<file path="config.mk">
export PLATFORM = ihp-sg13g2
export DESIGN_NAME = instr_fetch_decode
export DESIGN_NICKNAME = d
export VERILOG_FILES = /design/src/rtl/instr_fetch_decode.sv
export SDC_FILE = /design/constraint.sdc
export NUM_CORES = 1
export LEC_CHECK = 0
export ABC_AREA = 1
export BUFFER_PORTS_ARGS = -buffer_cell sg13g2_buf_4
export CORE_MARGIN = 22
export CORE_UTILIZATION = 50
export CTS_CLUSTER_SIZE = 5
export DETAILED_ROUTE_END_ITERATION = 10
export PLACE_DENSITY_LB_ADDON = 0.15
export SETUP_SLACK_MARGIN = 0.3
export SYNTH_ARGS = -nofsm -noshare
export SYNTH_HDL_FRONTEND = slang
export SYNTH_SLANG_ARGS = --single-unit
export TNS_END_PERCENT = 20
</file>
<file path="constraint.sdc">
create_clock -name clk -period 3.6 [get_ports clk]
set_clock_uncertainty 0.1 [all_clocks]
set_input_delay 1.08 -clock clk [delete_from_list [all_inputs] [get_ports clk]]
set_output_delay 1.08 -clock clk [all_outputs]
set_load 0.005 [all_outputs]
</file>
<file path="src/rtl/instr_fetch_decode.sv">
// Fetch/decode front end: walks the program counter through instruction memory,
// assembles one- and two-word instructions, resolves conditional jumps locally
// from the datapath zero flag and hands everything else to the datapath over a
// valid/ready handshake. Stops on OVER, an illegal opcode or an out-of-range address.
module instr_fetch_decode #(
  parameter int ADDR_W     = 16,
  parameter int IMEM_DEPTH = 512,
  parameter int START_ADDR = 0
) (
  input  logic              clk,
  input  logic              rst_n,
  input  logic              start,
  output logic [ADDR_W-1:0] iram_addr,
  input  logic [15:0]       iram_word,
  input  logic              zero_flag,
  output logic              instr_valid,
  input  logic              instr_ready,
  output logic [5:0]        op,
  output logic [2:0]        a_sel,
  output logic [2:0]        b_sel,
  output logic [3:0]        c_sel,
  output logic [15:0]       imm,
  output logic              halted,
  output logic              err
);

  localparam logic [5:0] OP_C2R    = 6'd10;
  localparam logic [5:0] OP_JUMPZ  = 6'd14;
  localparam logic [5:0] OP_NJUMPZ = 6'd15;
  localparam logic [5:0] OP_OVER   = 6'd16;

  // Range checks are done 32 bits wide so a depth equal to 2**ADDR_W still works.
  localparam logic [31:0]       DEPTH    = 32'(IMEM_DEPTH);
  localparam logic [ADDR_W-1:0] START_PC = ADDR_W'(START_ADDR);

  typedef enum logic [2:0] {
    S_IDLE,
    S_FETCH,
    S_FETCH_EXT,
    S_JUMP,
    S_ISSUE,
    S_HALT
  } state_t;

  state_t            state_q, state_d;
  logic [ADDR_W-1:0] pc_q, pc_d;
  logic [15:0]       ir_q, ir_d;
  logic [15:0]       ext_q, ext_d;
  logic              halted_q, halted_d;
  logic              err_q, err_d;

  logic [5:0] w_op;
  logic [5:0] ir_op;
  logic       w_legal;
  logic       pc_in_range;
  logic       ext_in_range;
  logic       jump_taken;

  assign w_op         = iram_word[15:10];
  assign ir_op        = ir_q[15:10];
  assign w_legal      = (w_op != 6'd0) && (w_op <= OP_OVER);
  assign pc_in_range  = (32'(pc_q) < DEPTH);
  assign ext_in_range = ({16'h0000, ext_q} < DEPTH);
  // JUMPZ branches on zero, NJUMPZ on non-zero.
  assign jump_taken   = (ir_op == OP_JUMPZ) ? zero_flag : ~zero_flag;

  assign iram_addr   = pc_q;
  assign instr_valid = (state_q == S_ISSUE);
  assign halted      = halted_q;
  assign err         = err_q;

  // Field split of the held instruction; fields that an opcode does not use read as zero.
  always_comb begin
    op    = ir_op;
    a_sel = 3'd0;
    b_sel = 3'd0;
    c_sel = 4'd0;
    imm   = 16'h0000;
    if ((ir_op >= 6'd1) && (ir_op <= 6'd9)) begin
      a_sel = ir_q[9:7];
      b_sel = ir_q[6:4];
      c_sel = ir_q[3:0];
    end else if (ir_op == OP_C2R) begin
      c_sel = ir_q[9:6];
      imm   = ext_q;
    end
  end

  // Next-state logic for the fetch/issue sequencer.
  always_comb begin
    state_d  = state_q;
    pc_d     = pc_q;
    ir_d     = ir_q;
    ext_d    = ext_q;
    halted_d = halted_q;
    err_d    = err_q;
    unique case (state_q)
      S_IDLE: begin
        if (start) begin
          pc_d    = START_PC;
          state_d = S_FETCH;
        end
      end
      S_FETCH: begin
        if (!pc_in_range) begin
          err_d    = 1'b1;
          halted_d = 1'b1;
          state_d  = S_HALT;
        end else begin
          ir_d = iram_word;
          if (!w_legal) begin
            pc_d     = pc_q + ADDR_W'(1);
            err_d    = 1'b1;
            halted_d = 1'b1;
            state_d  = S_HALT;
          end else if (w_op == OP_OVER) begin
            // pc stays on the OVER word so the halt address is visible.
            halted_d = 1'b1;
            state_d  = S_HALT;
          end else begin
            pc_d = pc_q + ADDR_W'(1);
            if ((w_op == OP_C2R) || (w_op == OP_JUMPZ) || (w_op == OP_NJUMPZ)) begin
              state_d = S_FETCH_EXT;
            end else begin
              state_d = S_ISSUE;
            end
          end
        end
      end
      S_FETCH_EXT: begin
        if (!pc_in_range) begin
          err_d    = 1'b1;
          halted_d = 1'b1;
          state_d  = S_HALT;
        end else begin
          ext_d   = iram_word;
          pc_d    = pc_q + ADDR_W'(1);
          state_d = (ir_op == OP_C2R) ? S_ISSUE : S_JUMP;
        end
      end
      S_JUMP: begin
        state_d = S_FETCH;
        if (jump_taken) begin
          if (ext_in_range) begin
            pc_d = ADDR_W'(ext_q);
          end else begin
            err_d    = 1'b1;
            halted_d = 1'b1;
            state_d  = S_HALT;
          end
        end
      end
      S_ISSUE: begin
        if (instr_ready) begin
          state_d = S_FETCH;
        end
      end
      S_HALT: begin
        if (start) begin
          pc_d     = START_PC;
          err_d    = 1'b0;
          halted_d = 1'b0;
          state_d  = S_FETCH;
        end
      end
      default: begin
        state_d = S_IDLE;
      end
    endcase
  end

  // State, program counter and instruction holding registers.
  always_ff @(posedge clk or negedge rst_n) begin
    if (!rst_n) begin
      state_q  <= S_IDLE;
      pc_q     <= START_PC;
      ir_q     <= 16'h0000;
      ext_q    <= 16'h0000;
      halted_q <= 1'b0;
      err_q    <= 1'b0;
    end else begin
      state_q  <= state_d;
      pc_q     <= pc_d;
      ir_q     <= ir_d;
      ext_q    <= ext_d;
      halted_q <= halted_d;
      err_q    <= err_d;
    end
  end

endmodule

</file>
==> results of run 1 <==
## layer usage
metal / up-vias / track usage (%) / part of all wire, %
Metal2: 1114 / 17.2 / 52
Metal3: 27 / 11.0 / 45
Metal1: 1349 / - / -
Metal4: 0 / 0.285 / 2.1
Metal5: - / 0 / 0
## kinds of logic after synthesis
kind of cell | count (synthesis) | synth area share, %
AOI/OAI and AO/OA | 64 | 11.7
and+or+nand+nor | 164 | 27.4
DFF | 53 | 51.2
buffers and inverters | 71 | 9.09
xor gates and xnor gates | 2 | 0.573
## tightest hold or removal path: cells and delay by family (launching register included)
kind	cells	cell delay [ns]
buf+inv	1	0.04
flops	1	0.20
simple gates	1	0.03
## area by class of cell
type,instances,area (sq um),area share [%]
sequential,53,2600,41.5
multi-input combinational,230,2010,32.1
clock buffer,9,131,2.09
inverter,54,312,4.98
timing repair buffer,94,1200,19.1
clock inverter,3,16.3,0.261
## through the flow
step	util [%]	hold WS (ns)	instance area [sq um]	setup slack [ns]	total power, uW
2_1_floorplan	-	0.165	5070	1.64	1510
3_3_place_gp	62.0	0.170	6120	1.28	1800
3_5_place_dp	62.0	0.177	6120	1.19	1810
4_1_cts	63.5	0.194	6260	0.917	2040
5_1_grt	63.5	0.202	6260	0.789	2150
6_report	63.5	0.192	6260	0.914	2020
## flip-flops by register name, indices dropped and copies added, names as in the netlist
signal and flops:
halted 1, iram_addr 16, ir_q 16, err 1, state_q 3, ext_q 16
## synth_stat cells, types with 2 or more instances
cell type / instances / share of area (%)
a21oi_1: 12 / 2.1
a22oi_1: 4 / 0.86
buf_1: 14 / 2.0
dfrbpq_1: 53 / 51
inv_1: 48 / 5.2
inv_2: 4 / 0.57
inv_4: 2 / 0.43
nand2_1: 69 / 9.9
nand2_2: 3 / 0.64
nand2b_1: 4 / 0.72
nand3_1: 18 / 3.2
nand4_1: 8 / 1.7
nor2_1: 30 / 4.3
nor2_2: 3 / 0.64
nor2b_1: 15 / 2.7
nor3_1: 4 / 0.72
nor3_2: 6 / 1.9
nor4_1: 2 / 0.43
o21ai_1: 47 / 8.4
## final timing paths
check,end,cells past startpoint
max reg2reg,iram_addr[1],10
min reg2reg,iram_addr[14],2
max,imm[12],8
max in group asynchronous,iram_addr[2],3
min,iram_addr[14],2
min in group asynchronous,ext_q[12],1
## power by group through the flow
stage          clock (uW)  sequential, uW  combinational (uW)
3_5_place_dp            0            1130                 688
6_report              218            1120                 684
5_1_grt               245            1130                 773
2_1_floorplan           0            1100                 414
3_3_place_gp            0            1120                 679
4_1_cts               225            1120                 694
==> reports/metrics.cfg, run 1 <==
[placed_design]
place_congestion=0.529
post-place-cells=431
place.detailed.hpwl_um=8570
io_buffers=71

[floorplan]
taps=0
start_util_pct=51.4
pin_count=72
rows=26
dieHeight_um=145
die_w_um=145
core_sq_um=9860
die_area_sq_um=20900

[critical_path]
path_max_fanout=6
crit_path_start=ir_q[11]
arrival_ns=1.51
worstSetupEndpointType=output pin
crit_chain=inv_1, nor3_2, and3_1, nand2_1, buf_1, buf_1, nor2b_1, buf_4
slowest_stage=dfrbpq_1
r2r_setup_slack_ns=2.00
r2r-start=state_q[0]
critPathBufInv=4
path_delay_family=simple AND/OR/NAND/NOR gates
critPathLaunchType=register
cpPeakStageDelay_ns=0.22
required_ns=2.42
crit_type=register to output pin
crit_path_frequent_cell=buf_1

[clock_network]
cts_buffers=9
cts_tree=done
clkTransAtPathRegs_ns=0.05
cts_resized=0
clock_latency_ns=0.24
htree_levels=3
ctsHoldBuffers=0
cts_buffer_depth=2
root_buffer=buf_4
cts.sinks=53
postCtsSetupBuffers=0

[sta]
rsz0062_at_grt=false
fmax_ghz=0.372
setup_viol=0
drv_fanout=0
tightestPinTransition_ns=0.246
fin_crit_sh_pct=74.6
min_period_ns=2.69
relSlewSlack_pct=90.2
setup_tns_ns=0
finalHoldViolations=0
slew_violations=0

[routing]
wl_metal4_um=223
metal3_length_um=4740
dr.pass1.iters=4
drc=0
drt_iter0_drc=133
post_drt_via_cell_ratio=5.62
routedWlPerCell_um=23.6
ant_nets=0
vias=2490
wl_metal2_um=5480
routed_wl_um=10400

[power_and_ir_drop]
p_sw_share_pct=28.9
power_switching_uw=583
power.share.sequential_pct=55.3
power.internal_uw=1440
p_leak_uw=0.263
power_density_nw_per_um2=322
ir_drop_mv=5.28
power_frac_comb_pct=33.9
clock_power_share_pct=10.8

[layout]
n_antenna_cell=0
nets=463
area_delta_synth_final_pct=23.6
final_cells=443
final_cell_mix=buf_4, nand2_1, dfrbpq_1, inv_1, o21ai_1
fill_cells=536
layout_commonest_cell=buf_4
drive_gt1_share_pct=22.1

[global_routing]
grt_first_pass_wirelength_um=16400
grt-ovfl-total=0
grtUsageTotal_pct=6.92
grt_max_degree=9
antenna_found_initial=0
grt_pass1_vias=2652

[flow_run]
cap_violations=0

[synthesis]
ys_seq_elements=53
syn_inst=354
syn_area_sq_um=5070
ys_types=27
syn_area_per_cell_sq_um=14.3
ys.flop_type=dfrbpq_1
yosysWarnings=1
synth_nets=375
synth-seq-area-share_pct=51.2

[hold_path]
worstHoldPathType=register to register
hp-start=iram_addr[14]

[outcome]
run_status=finished clean

No activity file was read; power rests on OpenSTA's default activity.
==> run 2: changes to the inputs <==
--- a/config.mk
+++ b/config.mk
@@ -5,7 +5,7 @@
 export SDC_FILE = /design/constraint.sdc
 export NUM_CORES = 1
 export LEC_CHECK = 0
-export ABC_AREA = 1
+export ABC_AREA = 0
 export BUFFER_PORTS_ARGS = -buffer_cell sg13g2_buf_4
 export CORE_MARGIN = 22
 export CORE_UTILIZATION = 50
==> constraint.sdc (replaced) <==
create_clock -name clk -period 2.8 [get_ports clk]
set_clock_uncertainty 0.1 [all_clocks]
set_input_delay 0.84 -clock clk [delete_from_list [all_inputs] [get_ports clk]]
set_output_delay 0.84 -clock clk [all_outputs]
set_load 0.005 [all_outputs]
==> reports/metrics.cfg, run 2 <==
[critical_path]
path_max_fanout=7  ; was 6
critPathLaunchType=register  ; unchanged
r2r_setup_slack_ns=0.89  ; was 2.00 ns
path_delay_family=simple AND/OR/NAND/NOR gates  ; unchanged
worstSetupEndpointType=output pin  ; unchanged
arrival_ns=1.38  ; was 1.51 ns
cpPeakStageDelay_ns=0.31  ; was 0.22 ns
required_ns=1.86  ; was 2.42 ns
crit_type=register to output pin  ; unchanged
slowest_stage=nor4_2  ; was dfrbpq_1
crit_chain=or2_1, nor4_2, buf_1, a22oi_1, inv_1, buf_4  ; was inv_1, nor3_2, and3_1, nand2_1, buf_1, buf_1, nor2b_1, buf_4
critPathBufInv=3  ; was 4

[clock_network]
clkTransAtPathRegs_ns=0.05  ; about the same
cts_buffers=9  ; unchanged
htree_levels=3  ; unchanged
ctsHoldBuffers=0  ; unchanged
root_buffer=buf_4  ; unchanged
cts_buffer_depth=2  ; unchanged
cts_tree=done  ; unchanged
cts.sinks=53  ; unchanged
clock_latency_ns=0.24  ; about the same

[layout]
drive_gt1_share_pct=21.1  ; was 22.1%
n_antenna_cell=0  ; unchanged
final_util_pct=62.5  ; was 63.5%
regArea_sq_um=2600  ; unchanged
final_cell_area_sq_um=6670  ; was 6260 sq um
area_delta_synth_final_pct=21.4  ; was 23.6%
nets=427  ; was 463
layout_commonest_cell=buf_4  ; unchanged
multi_input_area_sq_um=2580  ; was 2010 sq um
final_cell_mix=buf_4, dfrbpq_1, mux2_1, and2_1, buf_1  ; was buf_4, nand2_1, dfrbpq_1, inv_1, o21ai_1
fill_cells=550  ; was 536

[routing]
vias=2731  ; was 2490
drc=0  ; unchanged
drt_iter0_drc=195  ; was 133
post_drt_via_cell_ratio=6.71  ; was 5.62
routedWlPerCell_um=29.0  ; was 23.6 um
dr.pass1.iters=4  ; unchanged
ant_nets=0  ; unchanged
routed_wl_um=11800  ; was 10400 um

[floorplan]
dieHeight_um=149  ; was 145 um
pin_count=72  ; unchanged
die_w_um=149  ; was 145 um
taps=0  ; unchanged
rows=27  ; was 26
core_sq_um=10700  ; was 9860 sq um
die_area_sq_um=22100  ; was 20900 sq um
start_util_pct=51.4  ; about the same

[synthesis]
synth_top_area_share_pct=47.3  ; was 51.2%
synth_nets=341  ; was 375
syn_area_sq_um=5490  ; was 5070 sq um
syn_inst=320  ; was 354
yosysWarnings=1  ; unchanged
syn_area_per_cell_sq_um=17.2  ; was 14.3 sq um
synth.most_common_cell=dfrbpq_1  ; was nand2_1
ys.flop_type=dfrbpq_1  ; unchanged
synth_top_area_cell=dfrbpq_1  ; unchanged
ys_seq_elements=53  ; unchanged
synth-seq-area-share_pct=47.3  ; was 51.2%
synthTopCellsByCount=dfrbpq_1, mux2_1, and2_1  ; was nand2_1, dfrbpq_1, inv_1
ys_types=29  ; was 27
synthTopCellsByArea=dfrbpq_1, mux2_1, and2_1, a22oi_1, nor4_1  ; was dfrbpq_1, nand2_1, o21ai_1, inv_1, nor2_1

[sta]
fin_crit_sh_pct=83.0
finalHoldViolations=0  ; unchanged
slew_violations=0  ; unchanged
setup_viol=0  ; unchanged
worst_slack_ns=0.477  ; was 0.914 ns
min_period_ns=2.32
fmax_ghz=0.430
setup_tns_ns=0  ; unchanged
tightestPinTransition_ns=0.472  ; was 0.246 ns
drv_fanout=0  ; unchanged
rsz0062_at_grt=false  ; unchanged
relSlewSlack_pct=81.2  ; was 90.2%

[placed_design]
io_buffers=71  ; unchanged
placed_cell_area_sq_um=6500  ; was 6120 sq um
place_congestion=0.554  ; was 0.529
place.detailed.hpwl_um=9460  ; was 8570 um
pre_cts_ws_ns=0.521  ; was 1.19 ns

[power_and_ir_drop]
clock_power_share_pct=10.9  ; was 10.8%
p_sw_share_pct=26.8  ; was 28.9%
power.share.sequential_pct=55.6  ; was 55.3%
power_switching_uw=705  ; was 583 uW
power_frac_comb_pct=33.6  ; was 33.9%
power.total_uw=2620  ; was 2020 uW
p_leak_uw=0.295  ; was 0.263 uW
ir_drop_mv=6.58  ; was 5.28 mV
power_density_nw_per_um2=393  ; was 322 nW/um^2
power.internal_uw=1920  ; was 1440 uW

[global_routing]
antenna_found_initial=0  ; unchanged
grtUsageTotal_pct=7.52  ; was 6.92%
grt_pass1_vias=2796  ; was 2652
grt_first_pass_wirelength_um=18600  ; was 16400 um
grt-ovfl-total=0  ; unchanged
grt_max_degree=9  ; unchanged

[flow_run]
cap_violations=0  ; unchanged

[outcome]
run_status=finished clean  ; unchanged

[hold_path]
worstHoldPathType=register to register  ; unchanged

-- run 2: changes by cell type after synthesis, sizes merged, moves of 6 or more --
cell   previous run  this run
nand2            72        14
o21ai            47         8
mux2              0        38
inv              54        20
and2              0        28
a22oi             4        23
nor2             33        14
nor4              2        19
nand3            18         8
nor2b            15         5
a21o              1         9
buf              17        24
nand4             8        14
or4               1         7
-- run 2: layer usage --
metal | GRT usage [%] | wire, um | up-vias
Metal2 | 18.0 | 5550 | 1272
Metal3 | 12.7 | 5780 | 93
Metal4 | 0 | 492 | 0
Metal5 | 0 | 0 | -
Metal1 | - | - | 1366
-- run 2: worst register-to-register path, stage delays in order, from the launching register on --
cell and delay [ns]:
dfrbpq_1 0.20, or2_1 0.16, nor4_1 0.41, mux2_1 0.28
buf_1 0.15, nor3_2 0.27, mux2_1 0.22
-- run 2: worst paths after layout --
| check | from | end | cells after the start |
|---|---|---|---|
| setup reg to reg | ir_q[15] | iram_addr[0] | 6 |
| hold reg to reg | iram_addr[15] | iram_addr[15] | 2 |
| max in group asynchronous | rst_n | err | 3 |
| hold / removal | iram_addr[15] | iram_addr[15] | 2 |
| setup / recovery | ir_q[15] | c_sel[1] | 6 |
| min in group asynchronous | rst_n | ir_q[1] | 1 |
-- run 2: power by group through the flow --
stage	Combinational (uW)	Sequential, uW	Clock (uW)
after CTS	884	1460	294
after global routing	969	1480	320
after global placement	870	1460	0
final	881	1460	285
after detailed placement	877	1470	0
after floorplan	597	1420	0
-- run 2: timing repair --
action | in CTS | in global routing
setup buffers | 0 | 0
resized for setup | 1 | 1
setup endpoints to repair | 7 | 1
-- run 2: per-stage QoR --
step | hold slack [ns] | instances
finish | 0.193 | 407
floorplan | 0.173 | 320
detailed placement | 0.187 | 395
global placement | 0.186 | 395
CTS | 0.201 | 407
global route | 0.212 | 407
-- run 2: final cells by class --
class | count | share of cell area (%)
Clock inverter | 3 | 0.245
Sequential cell | 53 | 38.9
Inverter | 20 | 1.63
Clock buffer | 9 | 1.96
Timing Repair Buffer | 99 | 18.5
Multi-Input combinational cell | 223 | 38.7
-- run 2: logic make-up after synthesis --
| family | share of synthesized area (%) |
|---|---|
| simple gates | 24.1 |
| mux | 12.6 |
| flops | 47.3 |
| compound gates | 9.53 |
| buf+inv | 6.01 |
| xor+xnor | 0.529 |
==> run 3: changes to the inputs <==
--- a/config.mk
+++ b/config.mk
@@ -5,10 +5,10 @@
 export SDC_FILE = /design/constraint.sdc
 export NUM_CORES = 1
 export LEC_CHECK = 0
-export ABC_AREA = 0
+export ABC_AREA = 1
 export BUFFER_PORTS_ARGS = -buffer_cell sg13g2_buf_4
 export CORE_MARGIN = 22
-export CORE_UTILIZATION = 50
+export CORE_UTILIZATION = 49
 export CTS_CLUSTER_SIZE = 5
 export DETAILED_ROUTE_END_ITERATION = 10
 export PLACE_DENSITY_LB_ADDON = 0.15
==> constraint.sdc (replaced) <==
create_clock -name clk -period 2.1 [get_ports clk]
set_clock_uncertainty 0.1 [all_clocks]
set_input_delay 0.63 -clock clk [delete_from_list [all_inputs] [get_ports clk]]
set_output_delay 0.63 -clock clk [all_outputs]
set_load 0.005 [all_outputs]
==> reports/metrics.cfg, run 3 (synthesized netlist as in run 1, its figures left out) <==
[power_and_ir_drop]
power.share.sequential_pct=52.9  ; was 55.6%
p_sw_share_pct=29.1  ; was 26.8%
power_switching_uw=1050  ; was 705 uW
power.internal_uw=2570  ; was 1920 uW
power_density_nw_per_um2=551  ; was 393 nW/um^2
ir_drop_mv=7.10  ; was 6.58 mV
power_frac_comb_pct=36.6  ; was 33.6%
clock_power_share_pct=10.4  ; was 10.9%
p_leak_uw=0.258  ; was 0.295 uW

[critical_path]
critPathBufInv=3  ; unchanged
path_max_fanout=8  ; was 7
crit_type=register to output pin  ; unchanged
path_depth=7  ; was 6
path_delay_family=simple AND/OR/NAND/NOR gates  ; unchanged
slowest_stage=dfrbpq_2  ; was nor4_2
arrival_ns=1.14  ; was 1.38 ns
crit_chain=nor3_2, and3_1, nand2_2, buf_8, buf_16, nor2_2, buf_4  ; was or2_1, nor4_2, buf_1, a22oi_1, inv_1, buf_4
required_ns=1.37  ; was 1.86 ns
worstSetupEndpointType=output pin  ; unchanged
rr_worst_depth=7  ; was 6
crit_path_start=ir_q[15]  ; unchanged
r2r-start=iram_addr[9]  ; was ir_q[15]
cpPeakStageDelay_ns=0.21  ; was 0.31 ns
critPathLaunchType=register  ; unchanged

[global_routing]
grt_pass1_vias=2551  ; was 2796
grt_max_degree=9  ; unchanged
grt_first_pass_wirelength_um=16400  ; was 18600 um
grt-ovfl-total=0  ; unchanged
antenna_found_initial=0  ; unchanged
grtUsageTotal_pct=6.85  ; was 7.52%

[sta]
drv_fanout=0  ; unchanged
worst_slack_ns=0.225  ; was 0.477 ns
relSlewSlack_pct=89.1  ; was 81.2%
fmax_ghz=0.533
min_period_ns=1.87
setup_viol=0  ; unchanged
tightestPinTransition_ns=0.273  ; was 0.472 ns
setup_tns_ns=0  ; unchanged
fin_crit_sh_pct=89.3
slew_violations=0  ; unchanged
rsz0062_at_grt=true  ; was false
finalHoldViolations=0  ; unchanged

[routing]
wl_metal4_um=439  ; was 492 um
dr.pass1.iters=4  ; unchanged
post_drt_via_cell_ratio=5.72  ; was 6.71
vias=2641  ; was 2731
wl_metal2_um=5650  ; was 5550 um
drt_iter0_drc=134  ; was 195
ant_nets=0  ; unchanged
metal3_length_um=4690  ; was 5780 um
drc=0  ; unchanged
routed_wl_um=10800  ; was 11800 um
routedWlPerCell_um=23.3  ; was 29.0 um

[hold_path]
min_path_cells=2  ; unchanged
hp-start=iram_addr[15]  ; unchanged
worstHoldPathType=register to register  ; unchanged

[clock_network]
ctsHoldBuffers=0  ; unchanged
cts.sinks=53  ; unchanged
clock_latency_ns=0.23  ; was 0.24 ns
htree_levels=3  ; unchanged
clkTransAtPathRegs_ns=0.05  ; about the same
cts_tree=done  ; unchanged
root_buffer=buf_4  ; unchanged
cts_buffers=9  ; unchanged
cts_buffer_depth=2  ; unchanged

[flow_run]
cap_violations=0  ; unchanged

[placed_design]
place.detailed.hpwl_um=8570  ; was 9460 um
pre_cts_ws_ns=0.206  ; was 0.521 ns
place_congestion=0.512  ; was 0.554
io_buffers=71  ; unchanged

[layout]
final_cell_mix=buf_4, nand2_1, inv_1, dfrbpq_1, o21ai_1  ; was buf_4, dfrbpq_1, mux2_1, and2_1, buf_1
drive_gt1_share_pct=28.1  ; was 21.1%
nets=482  ; was 427
n_antenna_cell=0  ; unchanged
area_delta_synth_final_pct=29.8  ; was 21.4%
layout_commonest_cell=buf_4  ; unchanged

[floorplan]
die_area_sq_um=21200  ; was 22100 sq um
dieHeight_um=146  ; was 149 um
core_sq_um=9950  ; was 10700 sq um
pin_count=72  ; unchanged
die_w_um=146  ; was 149 um
rows=26  ; was 27
start_util_pct=50.9  ; was 51.4%
taps=0  ; unchanged

[outcome]
run_status=finished clean  ; unchanged

[run 3: power by group through the flow]
stage / combinational (uW) / clock, uW / sequential (uW)
floorplan: 710 / 0 / 1880
global placement: 1160 / 0 / 1920
detailed placement: 1180 / 0 / 1930
CTS: 1230 / 392 / 1910
global route: 1490 / 419 / 1940
finish: 1330 / 378 / 1920
[run 3: timing repair]
| action | CTS | global route |
|---|---|---|
| endpoints found under the setup margin | 26 | 26 |
| pin swaps | 2 | 3 |
| setup buffers | 3 | 14 |
| gates cloned | 0 | 0 |
| gates resized for setup | 24 | 12 |
[run 3: stage by stage]
step | instances | instance area [sq um] | util (%) | hold slack, ns | total power [uW]
5_1_grt | 462 | 6580 | 66.1 | 0.205 | 3840
3_3_place_gp | 433 | 6130 | 61.6 | 0.170 | 3080
6_report | 462 | 6580 | 66.1 | 0.192 | 3620
4_1_cts | 448 | 6420 | 64.5 | 0.194 | 3530
2_1_floorplan | 354 | 5070 | - | 0.165 | 2590
3_5_place_dp | 433 | 6130 | 61.6 | 0.178 | 3100
[run 3: layout make-up]
cell class,count,area [sq um]
clock buffer,9,131
clock inverter,3,16.3
fill,509,3380
inverter,54,319
multi-input combinational,230,2080
sequential,53,2610
timing repair buffer,113,1430
[run 3: routing by layer]
layer   vias up  part of all wire [%]  global-route usage, %
Metal2     1197                    52                   18.2
Metal5        -                     0                      0
Metal1     1389                     -                      -
Metal3       55                    44                   10.2
Metal4        0                   4.1                      0
[run 3: final timing paths]
kind / end / slack (ns)
max in group asynchronous: iram_addr[11] / 0.89
max reg2reg: ir_q[1] / 0.61
max: imm[4] / 0.23
min in group asynchronous: iram_addr[8] / 0.51
min: iram_addr[15] / 0.19
min reg2reg: iram_addr[15] / 0.19
[run 3: tightest hold or removal path, stage by stage (launching register included)]
cell and delay (ns):
dfrbpq_1 0.20, inv_2 0.04, nor2_1 0.03
